===== config.mk =====
export PLATFORM = ihp-sg13g2
export DESIGN_NAME = clk_div_multi
export DESIGN_NICKNAME = d
export VERILOG_FILES = /design/src/rtl/clk_div_multi.sv
export SDC_FILE = /design/constraint.sdc
export NUM_CORES = 1
export LEC_CHECK = 0
export BUFFER_PORTS_ARGS = -buffer_cell sg13g2_buf_2
export CAP_MARGIN = 30
export CORE_MARGIN = 17
export CORE_UTILIZATION = 35
export CTS_BUF_LIST = sg13g2_buf_8
export CTS_CLUSTER_DIAMETER = 120
export DETAILED_ROUTE_END_ITERATION = 10
export SETUP_SLACK_MARGIN = 0.3
export SLEW_MARGIN = 20
export SYNTH_ARGS = -nofsm -noshare
export SYNTH_HDL_FRONTEND = slang
export SYNTH_SLANG_ARGS = --single-unit

===== constraint.sdc =====
create_clock -name clk -period 1.2 [get_ports clk]
set_input_delay 0.18 -clock clk [delete_from_list [all_inputs] [get_ports clk]]
set_output_delay 0.18 -clock clk [all_outputs]
set_load 0.01 [all_outputs]

===== src/rtl/clk_div_multi.sv =====
// clk_div_multi: multi-channel programmable clock/tick divider.
// Each channel counts 0..div_reg and emits a one-cycle tick after every
// terminal count (TC). Its divided_clk either toggles at TC (50 % duty) or
// pulses for one cycle (pulse mode). New divisor/mode settings arrive
// through a valid/ready port. They wait in a shadow register until the
// channel's next TC, so the output never glitches.
// Optional feature macro: CLK_DIV_MULTI_SYNC_EN adds a 'sync' input that
// restarts every enabled channel in phase.
module clk_div_multi #(
   parameter int               NUM_CH   = 4,
   parameter int               CNT_W    = 32,
   parameter logic [CNT_W-1:0] DEF_DIV  = CNT_W'(62499999),
   parameter bit               DEF_MODE = 1'b0,
   localparam int              CH_W     = (NUM_CH > 1) ? $clog2(NUM_CH) : 1
) (
   input  logic              clk,
   input  logic              rst_n,
   input  logic [NUM_CH-1:0] en,
   input  logic              cfg_valid,
   output logic              cfg_ready,
   input  logic [CH_W-1:0]   cfg_ch,
   input  logic [CNT_W-1:0]  cfg_div,
   input  logic              cfg_mode,
`ifdef CLK_DIV_MULTI_SYNC_EN
   input  logic              sync,
`endif
   output logic [NUM_CH-1:0] divided_clk,
   output logic [NUM_CH-1:0] tick
);

   logic [CNT_W-1:0]  cnt     [NUM_CH];
   logic [CNT_W-1:0]  div_reg [NUM_CH];
   logic [CNT_W-1:0]  div_sh  [NUM_CH];
   logic [NUM_CH-1:0] mode_reg;
   logic [NUM_CH-1:0] mode_sh;
   logic [NUM_CH-1:0] pending;
   logic [NUM_CH-1:0] en_q;
   logic              rst_n_q;
   logic              sel_pending;
   logic              sync_now;

`ifdef CLK_DIV_MULTI_SYNC_EN
   assign sync_now = sync;
`else
   assign sync_now = 1'b0;
`endif

   // Config accept: blocked during and right after reset, and while the
   // addressed channel still holds an unapplied shadow. Channel numbers
   // past NUM_CH are always accepted, and the write is then discarded.
   always_comb begin
      sel_pending = 1'b0;
      for (int i = 0; i < NUM_CH; i++) begin
         if (cfg_ch == CH_W'(i)) sel_pending = pending[i];
      end
      cfg_ready = rst_n & rst_n_q & ~sel_pending;
   end

   // Per-channel counter, output, shadow and apply logic. en_q holds the
   // counter at 0 for the first enabled cycle, so the first tick arrives
   // div+2 cycles after enable.
   always_ff @(posedge clk) begin
      if (!rst_n) begin
         rst_n_q <= 1'b0;
         for (int i = 0; i < NUM_CH; i++) begin
            cnt[i]         <= '0;
            div_reg[i]     <= DEF_DIV;
            div_sh[i]      <= DEF_DIV;
            mode_reg[i]    <= DEF_MODE;
            mode_sh[i]     <= DEF_MODE;
            pending[i]     <= 1'b0;
            en_q[i]        <= 1'b0;
            divided_clk[i] <= 1'b0;
            tick[i]        <= 1'b0;
         end
      end else begin
         rst_n_q <= 1'b1;
         for (int i = 0; i < NUM_CH; i++) begin
            en_q[i] <= en[i];
            if (!(en[i] && en_q[i]) || sync_now) begin
               cnt[i]         <= '0;
               divided_clk[i] <= 1'b0;
               tick[i]        <= 1'b0;
               if (pending[i]) begin
                  div_reg[i]  <= div_sh[i];
                  mode_reg[i] <= mode_sh[i];
                  pending[i]  <= 1'b0;
               end
            end else if (cnt[i] == div_reg[i]) begin
               cnt[i]  <= '0;
               tick[i] <= 1'b1;
               if (pending[i] && (mode_sh[i] != mode_reg[i])) begin
                  divided_clk[i] <= 1'b0;
               end else if (mode_reg[i]) begin
                  divided_clk[i] <= 1'b1;
               end else begin
                  divided_clk[i] <= ~divided_clk[i];
               end
               if (pending[i]) begin
                  div_reg[i]  <= div_sh[i];
                  mode_reg[i] <= mode_sh[i];
                  pending[i]  <= 1'b0;
               end
            end else begin
               cnt[i]  <= cnt[i] + 1'b1;
               tick[i] <= 1'b0;
               if (mode_reg[i]) divided_clk[i] <= 1'b0;
            end
            if (cfg_valid && cfg_ready && (cfg_ch == CH_W'(i))) begin
               div_sh[i]  <= cfg_div;
               mode_sh[i] <= cfg_mode;
               pending[i] <= 1'b1;
            end
         end
      end
   end

endmodule


After elaboration in Yosys (flattened, before gate mapping):

Memories as Yosys holds them, arrays and structs flattened.
Cells that the tools add are included.

* logic and storage cells: 256
* flip-flop bits (word level): 25
* output and inout port bits: 9
* memories: 3
* memory bits (writable): 384
* memory bits (read-only): 0
* latch bits: 0

Memory list
* cnt: depth 4, width 32, read ports 4, clocked after Yosys merged registers in 0, wr ports 4, line 31 `logic [CNT_W-1:0] cnt [NUM_CH];`
* div_reg: depth 4, width 32, read ports 4, clocked after Yosys merged registers in 0, wr ports 4, line 32 `logic [CNT_W-1:0] div_reg [NUM_CH];`
* div_sh: depth 4, width 32, read ports 4, clocked after Yosys merged registers in 0, wr ports 4, line 33 `logic [CNT_W-1:0] div_sh [NUM_CH];`

* shift-type cells: 0
* equality and inequality tests: 19
* order comparisons: 0
* divide/modulo/power cells: 0
* $add $sub $neg: 4
* bitwise gates (word level): 31
* mux-type cells: 158
* $mul: 0
* reduce and logical (&&, ||, !) cells: 22

Operators by type and width (number)
* 32-bit two-way mux: 24
* 1-bit two-way mux: 134
* 32-bit by 1-bit adder with 32-bit output, second input constant: 4
* 32-bit equality test: 4
* 1-bit bitwise OR: 24
* 1-bit logical AND: 13
* 3-bit by 1-bit != test with 1-bit output, second input constant: 4
* 2-bit by 1-bit != test with 1-bit output, second input constant: 4
* 2-bit AND reduction: 4
* 2-bit nonzero test: 4
* 1-bit inverter: 5
* 2-bit equality test, second input constant: 2
* 1-bit != test: 4
* 1-bit bitwise AND: 2
* 2-bit by 1-bit equality test with 1-bit output, second input constant: 1
* 2-bit zero test: 1

Longest topological paths before layout:

Gate-level depths: netlist (run 1).

* depth in word-level cells: 13
* depth in mapped cells: 9
* mapped depth without buffers: 5

Least setup slack after synthesis (run 1):

OpenSTA, ideal clock, no wires.

* path type: register to register
* start point: memory cnt[1][1]
* end point: memory cnt[1][31]
* stages on the path, launching flop included: 9
* path slack: -0.052 ns
* arrival time: 1.133 ns
* library setup time: 0.119 ns
* period minus slack after synthesis: 1.252 ns
* required time: 1.081 ns
* path through: dfrbpq_1 > buf_16 > nand4_1 > buf_4 > or4_2 > buf_4 > nor4_1 > xnor2_1 > nor2_1

RTL lines (line)
* from (decl): 31

==> flow_metrics.tcl, run 1 <==
set metrics [dict create \
    setup_viol 388 \
    synth.most_common_cell "dfrbpq_1" \
    drc 0 \
    grt_overflow 0 \
    p_clk_share_pct 28.3 \
    max_slew_margin_pct 91.8 \
    start_util_pct 35.3 \
    nFillCells 7663 \
    finalPower_mw 26.7 \
    yosys_register_bits 409 \
    grt_use_total_pct 7.54 \
    fin_util_pct 44.8 \
    rsz0062_at_grt "yes" \
    grt_pass1_vias 21300 \
    min_period_ps 1380 \
    power_frac_comb_pct 4.2 \
    core-area_um2 130000 \
    top_usage_layer "Metal2" \
    worstMarginPinSlew_ps 207 \
    drv_cap 0 \
    num_antenna_cells 0 \
    clkTransAtPathRegs_ps 30 \
    skew_ps 12.0 \
    yosysSeqAreaShare_pct 43.6 \
    drv_slew 0 \
    ant_nets 0 \
    ff2ff_path_depth 8 \
    worstPathArrival_ps 1570 \
    rows 95 \
    hold_path.class "in -> reg" \
    hold_depth 3 \
    grt_use_metal4_pct 0.0611 \
    max_freq_mhz 724 \
    cts_buffer_depth 3 \
    vias 21000 \
    vdd_drop_max_mv 10.7 \
    syn_area_um2 45900 \
    synth_common_cells "dfrbpq_1 (409), nand3_1 (195), xor2_1 (190), o21ai_1 (179), nor2_1 (174)" \
    nets 3709 \
    layout_setup_ws_ps -182 \
    total_leakage_power_nw 4890 \
    antenna_found_initial 0 \
    first_pass_iters 5 \
    end_kind "register" \
    syn_area_per_cell_um2 17.2 \
    use_metal3_pct 12.5 \
    finalWeightedCongestion 0.487 \
    intPower_mw 22.4 \
    die_y_um 396 \
    cp_max_fo 4 \
    synth_cell_types 37 \
    die_area_um2 157000 \
    dp_hpwl_mm 72.1 \
    grt_use_metal2_pct 18.1 \
    tritoncts "done" \
    cp.required_ps 1390 \
    wl_mm 95.5 \
    drive_gt1_share_pct 21.9 \
    yosys-top-cells-area "dfrbpq_1 (44%), xor2_1 (6.0%), buf_8 (4.3%), nand3_1 (3.9%), o21ai_1 (3.5%)" \
    cts_buffers 61 \
    status "finished, violations left" \
    pin_count 51 \
    areaGrowthSynthToFinish_pct 26.9 \
    powerDensity_nw_per_um2 458 \
    swShare_pct 16.1 \
    yosys_warnings 1 \
    drv_fanout 0 \
    grt_max_degree 9 \
    via_per_inst 5.71 \
    yosysTopAreaCellShare_pct 43.6 \
    taps 0 \
    grt_pass1_wl_mm 143 \
    multi_input_area_um2 21700 \
    cp-start-kind "register" \
    register_area_um2 20200 \
    cts.root.buffer_cell "buf_8" \
    drt-initial-drc-count 1192 \
    wl_per_cell_um 26.0 \
    port_buffers 50 \
    worstSetupPathType "reg -> reg" \
    post-route-period-util_pct 115 \
    hold_viol 0 \
    p_sw_mw 4.31 \
    power_frac_seq_pct 67.5 \
    dieWidth_um 396 \
    synth_ff_type "dfrbpq_1" \
    clock_latency_ps 330 \
    cts_max_level 3 \
    violations "setup timing" \
    synth_area_leader_cell "dfrbpq_1" \
    cts_sinks 409 \
    syn_inst 2668 \
    timing.hold.ws_ps 74.7 \
]
[final timing paths]
kind / startpoint / to / slack (ps)
worst max register to register: div_reg[0][27] / div_reg[0][17] / -180
worst max-delay path: div_reg[0][27] / div_reg[0][17] / -180
worst min register to register: div_sh[1][31] / div_sh[1][31] / 290
worst min-delay path: en[3] / en_q[3] / 70
[logic make-up (layout without fill, tap and decap cells)]
group	Yosys count	after routing	share of synthesized area (%)
compound gates	322	322	6.60
other cells	1	409	0.0158
buf+inv	394	989	11.3
mux	85	85	3.36
simple gates	1209	1209	27.3
flops	409	409	43.6
xor+xnor	248	248	7.84
[area by class of cell]
cell class	count	share of cell area [%]
clock buffer	65	2.63
inverter	41	0.383
clock inverter	2	0.0405
timing repair buffer	881	19.9
multi-input combinational	1864	37.3
tie	409	5.09
sequential	409	34.6
[per-stage QoR]
| stage | worst slack [ps] | area, um^2 | instances | setup TNS (ps) |
|---|---|---|---|---|
| 2_1_floorplan | -11.5 | 49500 | 3076 | -905 |
| 4_1_cts | -148 | 55600 | 3609 | -28890 |
| 5_1_grt | -230 | 58300 | 3671 | -60020 |
| 3_5_place_dp | -284 | 51600 | 3501 | -58100 |
| 6_report | -182 | 58300 | 3671 | -33830 |
| 3_3_place_gp | -192 | 51500 | 3499 | -49090 |
[placed cells by master (no fill, tap or decap), types with 53 or more instances in the layout]
cell type / count
nand4_1: 128
nor3_2: 53
buf_16: 74
dfrbpq_2: 74
dfrbpq_1: 335
xnor2_1: 58
nor4_2: 67
nand3b_1: 69
and3_1: 68
nor2_1: 72
o21ai_1: 179
a21oi_1: 62
buf_1: 517
nand3_1: 195
nor2_2: 136
xor2_1: 190
mux2_1: 85
buf_8: 177
and4_1: 63
tiehi: 409
buf_2: 133
and2_1: 130
nand2b_1: 69
nand2_1: 60
[worst max-delay path: stages, from the launching register on]
cell      delay (ps)
dfrbpq_2         190
xor2_1           130
nor4_2           190
buf_1            110
nand4_1          190
buf_2            160
buf_2             90
o21ai_1           80
nand3_1          110
[routing by layer]
metal,routed length (um),vias to the layer above
Metal5,141,-
Metal4,2210,6
Metal3,42500,419
Metal2,50700,9359
Metal1,-,11200
[power by group through the flow]
stage | Sequential [mW] | Clock, mW | Combinational [mW]
3_3_place_gp | 18.2 | 0 | 0.965
2_1_floorplan | 18.1 | 0 | 0.602
5_1_grt | 18.0 | 8.14 | 1.23
3_5_place_dp | 18.2 | 0 | 0.970
6_report | 18.0 | 7.54 | 1.12
4_1_cts | 18.0 | 7.67 | 1.02
[timing repair]
action	in CTS	in global routing
setup endpoints to repair	408	409
hold buffers	1	2
gates resized for setup	299	263
setup buffers	40	60
pin swaps	261	184
hold endpoints to repair	1	2
No activity file was read; power rests on OpenSTA's default activity.
==> inputs of run 2 (changes only) <==
- CELL_PAD_IN_SITES_DETAIL_PLACEMENT: default -> 0
- CELL_PAD_IN_SITES_GLOBAL_PLACEMENT: default -> 1
- PLACE_DENSITY_LB_ADDON: default -> 0.1
==> run 2 against run 1 <==
The run still ends with setup timing unresolved. Highest routed layer is now Metal4. Fmax fell by 3.8%. Critical endpoint is now div_reg[2][29]. Combinational power grew 4%. First-iteration DRC count down 13%. Clock-buffer cell count up 1. Largest cell class unchanged. Hold slack improved by 9.7 ps. Global-route usage increased by 0.73 points. Clock power up 2.7%. Non-clock buffer count shrank 9. Critical path type unchanged. Cell count down 0.25%. Clock skew shrank 2.0 ps. Worst setup slack got worse by 54 ps. Critical path depth rose by 1.
==> flow_metrics.tcl, run 2 (same netlist as run 1, synthesis figures left out) <==
set metrics [dict create \
    skew_ps 9.99 \
    die_y_um 396 \
    dieWidth_um 396 \
    end_kind "register" \
    swShare_pct 16.5 \
    nFillCells 7751 \
    drv_fanout 0 \
    cp_cell_sequence "xor2_1 -> buf_4 -> nor4_2 -> buf_1 -> and4_2 -> buf_8 -> buf_16 -> nand4_1 -> nand4_1" \
    cts_buffer_depth 3 \
    pin_count 51 \
    post-route-period-util_pct 120 \
    max_freq_mhz 696 \
    nets 3700 \
    reg2reg_slack_ps -240 \
    tritoncts "done" \
    clkTransAtPathRegs_ps 40 \
    vias 20900 \
    wl_mm 102 \
    first_pass_iters 5 \
    cp_max_fo 7 \
    num_antenna_cells 0 \
    status "finished, violations left" \
    grt_overflow 0 \
    grt_max_degree 9 \
    intPower_mw 22.4 \
    antenna_found_initial 0 \
    taps 0 \
    worstSetupPathType "reg -> reg" \
    max_slew_margin_pct 91.1 \
    worst-path-buf-inv 4 \
    areaGrowthSynthToFinish_pct 28.8 \
    dpl_worst_slack_ps -285 \
    crit_cells 9 \
    r2r-start "div_reg[2][29]" \
    dp_hpwl_mm 78.1 \
    violations "setup timing" \
    finalWeightedCongestion 0.489 \
    crit_start "div_reg[2][29]" \
    p_clk_share_pct 28.8 \
    rsz0062_at_grt "yes" \
    hold_viol 0 \
    start_util_pct 35.3 \
    vdd_drop_max_mv 9.38 \
    multi_input_area_um2 21900 \
    port_buffers 50 \
    ff2ff_path_depth 9 \
    cts_buffers 61 \
    drive_gt1_share_pct 23.6 \
    drv_cap 0 \
    grt_use_total_pct 8.27 \
    finalPower_mw 26.9 \
    drc 0 \
    rows 95 \
    die_area_um2 157000 \
    power_frac_seq_pct 66.9 \
    final_cell_mix "buf_1 (476), tiehi (409), dfrbpq_1 (337), nand3_1 (195), xor2_1 (190)" \
    min_period_ps 1440 \
    r2r-end "div_reg[2][29]" \
    wl_per_cell_um 27.8 \
    core-area_um2 130000 \
    total_leakage_power_nw 4820 \
    timing.hold.ws_ps 84.4 \
    power_frac_comb_pct 4.3 \
    hold_depth 3 \
    cts.root.buffer_cell "buf_8" \
    clock_latency_ps 340 \
    powerDensity_nw_per_um2 454 \
    fin_util_pct 45.5 \
    drv_slew 0 \
    cp_slowest_stage_delay_ps 250 \
    drt-initial-drc-count 1037 \
    grt_pass1_wl_mm 155 \
    placed_cell_area_um2 52100 \
    critPathTopFamily "simple AND/OR/NAND/NOR gates" \
    grt_pass1_vias 21900 \
    cts_sinks 409 \
    cp.required_ps 1410 \
    layout_setup_ws_ps -236 \
    crit_end "div_reg[2][29]" \
    hold_path.class "in -> reg" \
    worstMarginPinSlew_ps 224 \
    setup_viol 337 \
    cp-start-kind "register" \
    register_area_um2 20200 \
    stdcell_area_um2 59200 \
    cp_common_cell "nand4_1" \
    cts_max_level 3 \
    slowest_stage "and4_2" \
    worstPathArrival_ps 1650 \
    final_common_cell "buf_1" \
    ant_nets 0 \
    p_sw_mw 4.44 \
    via_per_inst 5.71 \
]
## run 2: cell count changes in the layout (fill, tap and decap cells not counted), moves of 2 or more
| cell | previous run | this run |
|---|---|---|
| buf_1 | 517 | 476 |
| a21oi_1 | 62 | 34 |
| a21oi_2 | 30 | 58 |
| buf_16 | 74 | 93 |
| buf_4 | 42 | 49 |
| buf_2 | 133 | 139 |
| nor3_1 | 40 | 36 |
| nor3_2 | 53 | 57 |
| a21o_1 | 3 | 5 |
| a21o_2 | 3 | 1 |
| dfrbpq_1 | 335 | 337 |
| dfrbpq_2 | 74 | 72 |
| nor2_1 | 72 | 70 |
| nor2_2 | 136 | 138 |
## run 2: stage by stage
step                      setup TNS (ps)  instances
after detailed placement          -50650       3508
after global placement            -46940       3505
after global routing              -66250       3662
final                             -38230       3662
after CTS                         -36020       3636
after floorplan                     -905       3076
## run 2: worst min-delay path by stage
stage	start	to	slack, ps
4_1_cts	cfg_div[30]	div_sh[2][30]	50
3_3_place_gp	div_sh[1][18]	div_sh[1][18]	280
3_5_place_dp	div_sh[1][5]	div_sh[1][5]	290
6_report	cfg_div[4]	div_sh[3][4]	80
2_1_floorplan	rst_n	rst_n_q	210
5_1_grt	cfg_div[25]	div_sh[3][25]	40
## run 2: power by group through the flow
stage               clock network, mW  registers [mW]  logic (mW)
floorplan                           0            18.1       0.602
CTS                              7.97            18.0        1.11
finish                           7.74            18.0        1.16
global route                     8.47            18.0        1.28
detailed placement                  0            18.2        1.01
global placement                    0            18.2        1.00
## run 2: layer usage
metal | part of all wire, % | global-route usage [%] | routed length (um)
Metal2 | 53 | 20.2 | 54300
Metal3 | 45 | 13.4 | 45500
Metal4 | 2.0 | 0.151 | 2020
Metal5 | 0 | 0 | 0
## run 2: worst reg2reg max path, stage delays in order, from the launching register on
cell and delay, ps:
dfrbpq_2 190, xor2_1 110, buf_4 90, nor4_2 160, buf_1 100, and4_2 250, buf_8 110, buf_16 70
nand4_1 120, nand4_1 110
## run 2: repair_timing
item,4_1_cts,5_1_grt
hold buffers,4,0
setup buffers,57,26
pin swaps,349,135
endpoints found under the hold margin,4,0
resized for setup,411,176
setup endpoints to repair,409,409
## run 2: layout make-up
| cell class | count | area share (%) |
|---|---|---|
| flip-flops and latches | 409 | 34.1 |
| inverters | 41 | 0.377 |
| clock buffers | 66 | 2.63 |
| clock inverters | 1 | 0.0184 |
| tie cells | 409 | 5.01 |
| repair buffers | 872 | 20.8 |
| multi-input cells | 1864 | 37.1 |
==> inputs of run 3 (changes only) <==
- BUFFER_PORTS_ARGS: -buffer_cell sg13g2_buf_2 -> default
- DONT_BUFFER_PORTS: default -> 1
==> run 3 against run 2 <==
The run still ends with setup timing unresolved. Clock-buffer cell count fell by 1. Non-clock buffer count shrank 106. Register-to-register slack better by 30 ps. Clock skew down 1.0 ps. Worst setup slack better by 33 ps. Total power is 1.3% lower. Via count down 2.6%. Critical path type unchanged. Largest cell class unchanged. Highest routed layer is now Metal5.
==> flow_metrics.tcl, run 3 (same netlist as run 1, synthesis figures left out) <==
set metrics [dict create \
    core-area_um2 130000 \
    nets 3594 \
    crit_start "div_reg[2][29]" \
    crit_cells 10 \
    max_freq_mhz 713 \
    cts.root.buffer_cell "buf_8" \
    critPathTopFamily "simple AND/OR/NAND/NOR gates" \
    wl_per_cell_um 28.0 \
    dpl_worst_slack_ps -488 \
    cp.required_ps 1410 \
    total_leakage_power_nw 4890 \
    grt_use_total_pct 8.08 \
    finalWeightedCongestion 0.479 \
    fin_util_pct 44.3 \
    finalPower_mw 26.5 \
    drt-initial-drc-count 874 \
    grt_max_degree 487 \
    ant_nets 0 \
    min_period_ps 1400 \
    drv_slew 0 \
    stdcell_area_um2 57500 \
    die_y_um 396 \
    start_util_pct 35.3 \
    cts_max_level 3 \
    wl_mm 99.7 \
    cts_buffer_depth 3 \
    vdd_drop_max_mv 11.1 \
    vias 20400 \
    worstPathArrival_ps 1620 \
    r2r-start "div_reg[2][29]" \
    hold_viol 0 \
    place_inst 3368 \
    via_per_inst 5.73 \
    rows 95 \
    layoutNonFillerInstCount 3556 \
    cp_max_fo 7 \
    drv_cap 0 \
    grt_pass1_vias 21200 \
    cts_buffers 61 \
    cp_cell_sequence "xor2_1 -> nor4_2 -> buf_1 -> buf_1 -> nand4_1 -> buf_4 -> buf_1 -> buf_2 -> or4_1 -> nand3_1" \
    grt_pass1_wl_mm 151 \
    register_area_um2 20100 \
    worstSetupPathType "reg -> reg" \
    worst-path-buf-inv 5 \
    final_cell_mix "buf_1 (433), tiehi (409), dfrbpq_1 (355), nand3_1 (195), xor2_1 (190)" \
    num_antenna_cells 0 \
    first_pass_iters 5 \
    dieWidth_um 396 \
    clock_latency_ps 330 \
    post-route-period-util_pct 117 \
    drv_fanout 0 \
    layout_setup_ws_ps -203 \
    nFillCells 7912 \
    r2r-end "divided_clk[2]" \
    rsz0062_at_grt "yes" \
    cp_common_cell "buf_1" \
    max_slew_margin_pct 76.9 \
    multi_input_area_um2 21800 \
    status "finished, violations left" \
    grt_overflow 0 \
    powerDensity_nw_per_um2 461 \
    tritoncts "done" \
    cts_sinks 409 \
    worstMarginPinSlew_ps 579 \
    die_area_um2 157000 \
    cp_slowest_stage_delay_ps 200 \
    antenna_found_initial 12 \
    port_buffers 0 \
    areaGrowthSynthToFinish_pct 25.2 \
    skew_ps 8.97 \
    reg2reg_slack_ps -200 \
    dp_hpwl_mm 73.4 \
    slowest_stage "dfrbpq_2" \
    drive_gt1_share_pct 20.3 \
    crit_end "divided_clk[2]" \
    end_kind "register" \
    hold_path.class "in -> reg" \
    clkTransAtPathRegs_ps 40 \
    ff2ff_path_depth 10 \
    setup_viol 338 \
    taps 0 \
    final_common_cell "buf_1" \
    violations "setup timing" \
    pin_count 51 \
    cp-start-kind "register" \
    drc 0 \
    placed_cell_area_um2 50400 \
]
-- run 3: cell count changes in the layout (fill, tap and decap cells not counted), moves of 20 or more --
cell	change
dlygate4sd3_1	+33
a21oi_1	+35
a21oi_2	-35
buf_16	-20
buf_2	-57
buf_1	-43
-- run 3: metrics by stage --
step | setup TNS [ps] | hold slack [ps]
floorplan | -905 | 212
global placement | -107020 | 273
detailed placement | -108040 | 273
CTS | -40350 | 47.4
global route | -87450 | 28.4
finish | -35840 | 15.1
-- run 3: timing repair --
| action | in CTS | in global routing |
|---|---|---|
| cloned | 0 | 0 |
| pin swaps | 329 | 199 |
| setup buffers | 51 | 33 |
| hold buffers | 37 | 0 |
| endpoints found under the hold margin | 136 | 0 |
| endpoints found under the setup margin | 405 | 407 |
| gates resized for setup | 349 | 176 |
-- run 3: layer usage --
| layer | wire length, um | vias to the layer above | GRT usage [%] | part of all wire (%) |
|---|---|---|---|---|
| Metal5 | 181 | - | 0 | 0.18 |
| Metal4 | 1740 | 24 | 0.0186 | 1.7 |
| Metal3 | 44700 | 331 | 13.4 | 45 |
| Metal2 | 53000 | 9049 | 19.4 | 53 |
| Metal1 | - | 11000 | - | - |
-- run 3: worst min-delay path by stage --
stage | from | end | slack, ps | cells past startpoint
3_3_place_gp | en[0] | en_q[0] | 270 | 1
3_5_place_dp | en[0] | en_q[0] | 270 | 1
4_1_cts | cfg_ch[1] | div_sh[3][20] | 50 | 3
5_1_grt | cfg_ch[1] | div_sh[3][20] | 30 | 3
6_report | rst_n | div_sh[3][18] | 20 | 2
2_1_floorplan | rst_n | rst_n_q | 210 | 0
-- run 3: cell type report --
class | count | area share (%)
tie | 409 | 5.16
multi-input combinational | 1864 | 37.9
clock buffer | 65 | 2.67
clock inverter | 2 | 0.0410
timing repair buffer | 766 | 18.8
inverter | 41 | 0.388
sequential | 409 | 35.0
-- run 3: where the power goes --
part	internal, mW	switching [mW]
logic	0.367	0.523
clock network	4.00	3.65
registers	17.9	0.0532
-- run 3: worst register-to-register path, stage by stage (launching register included) --
cell and delay [ps]:
dfrbpq_2 200, xor2_1 150, nor4_2 160, buf_1 110, buf_1 60, nand4_1 90, buf_4 130, buf_1 70
buf_2 70, or4_1 200, nand3_1 50
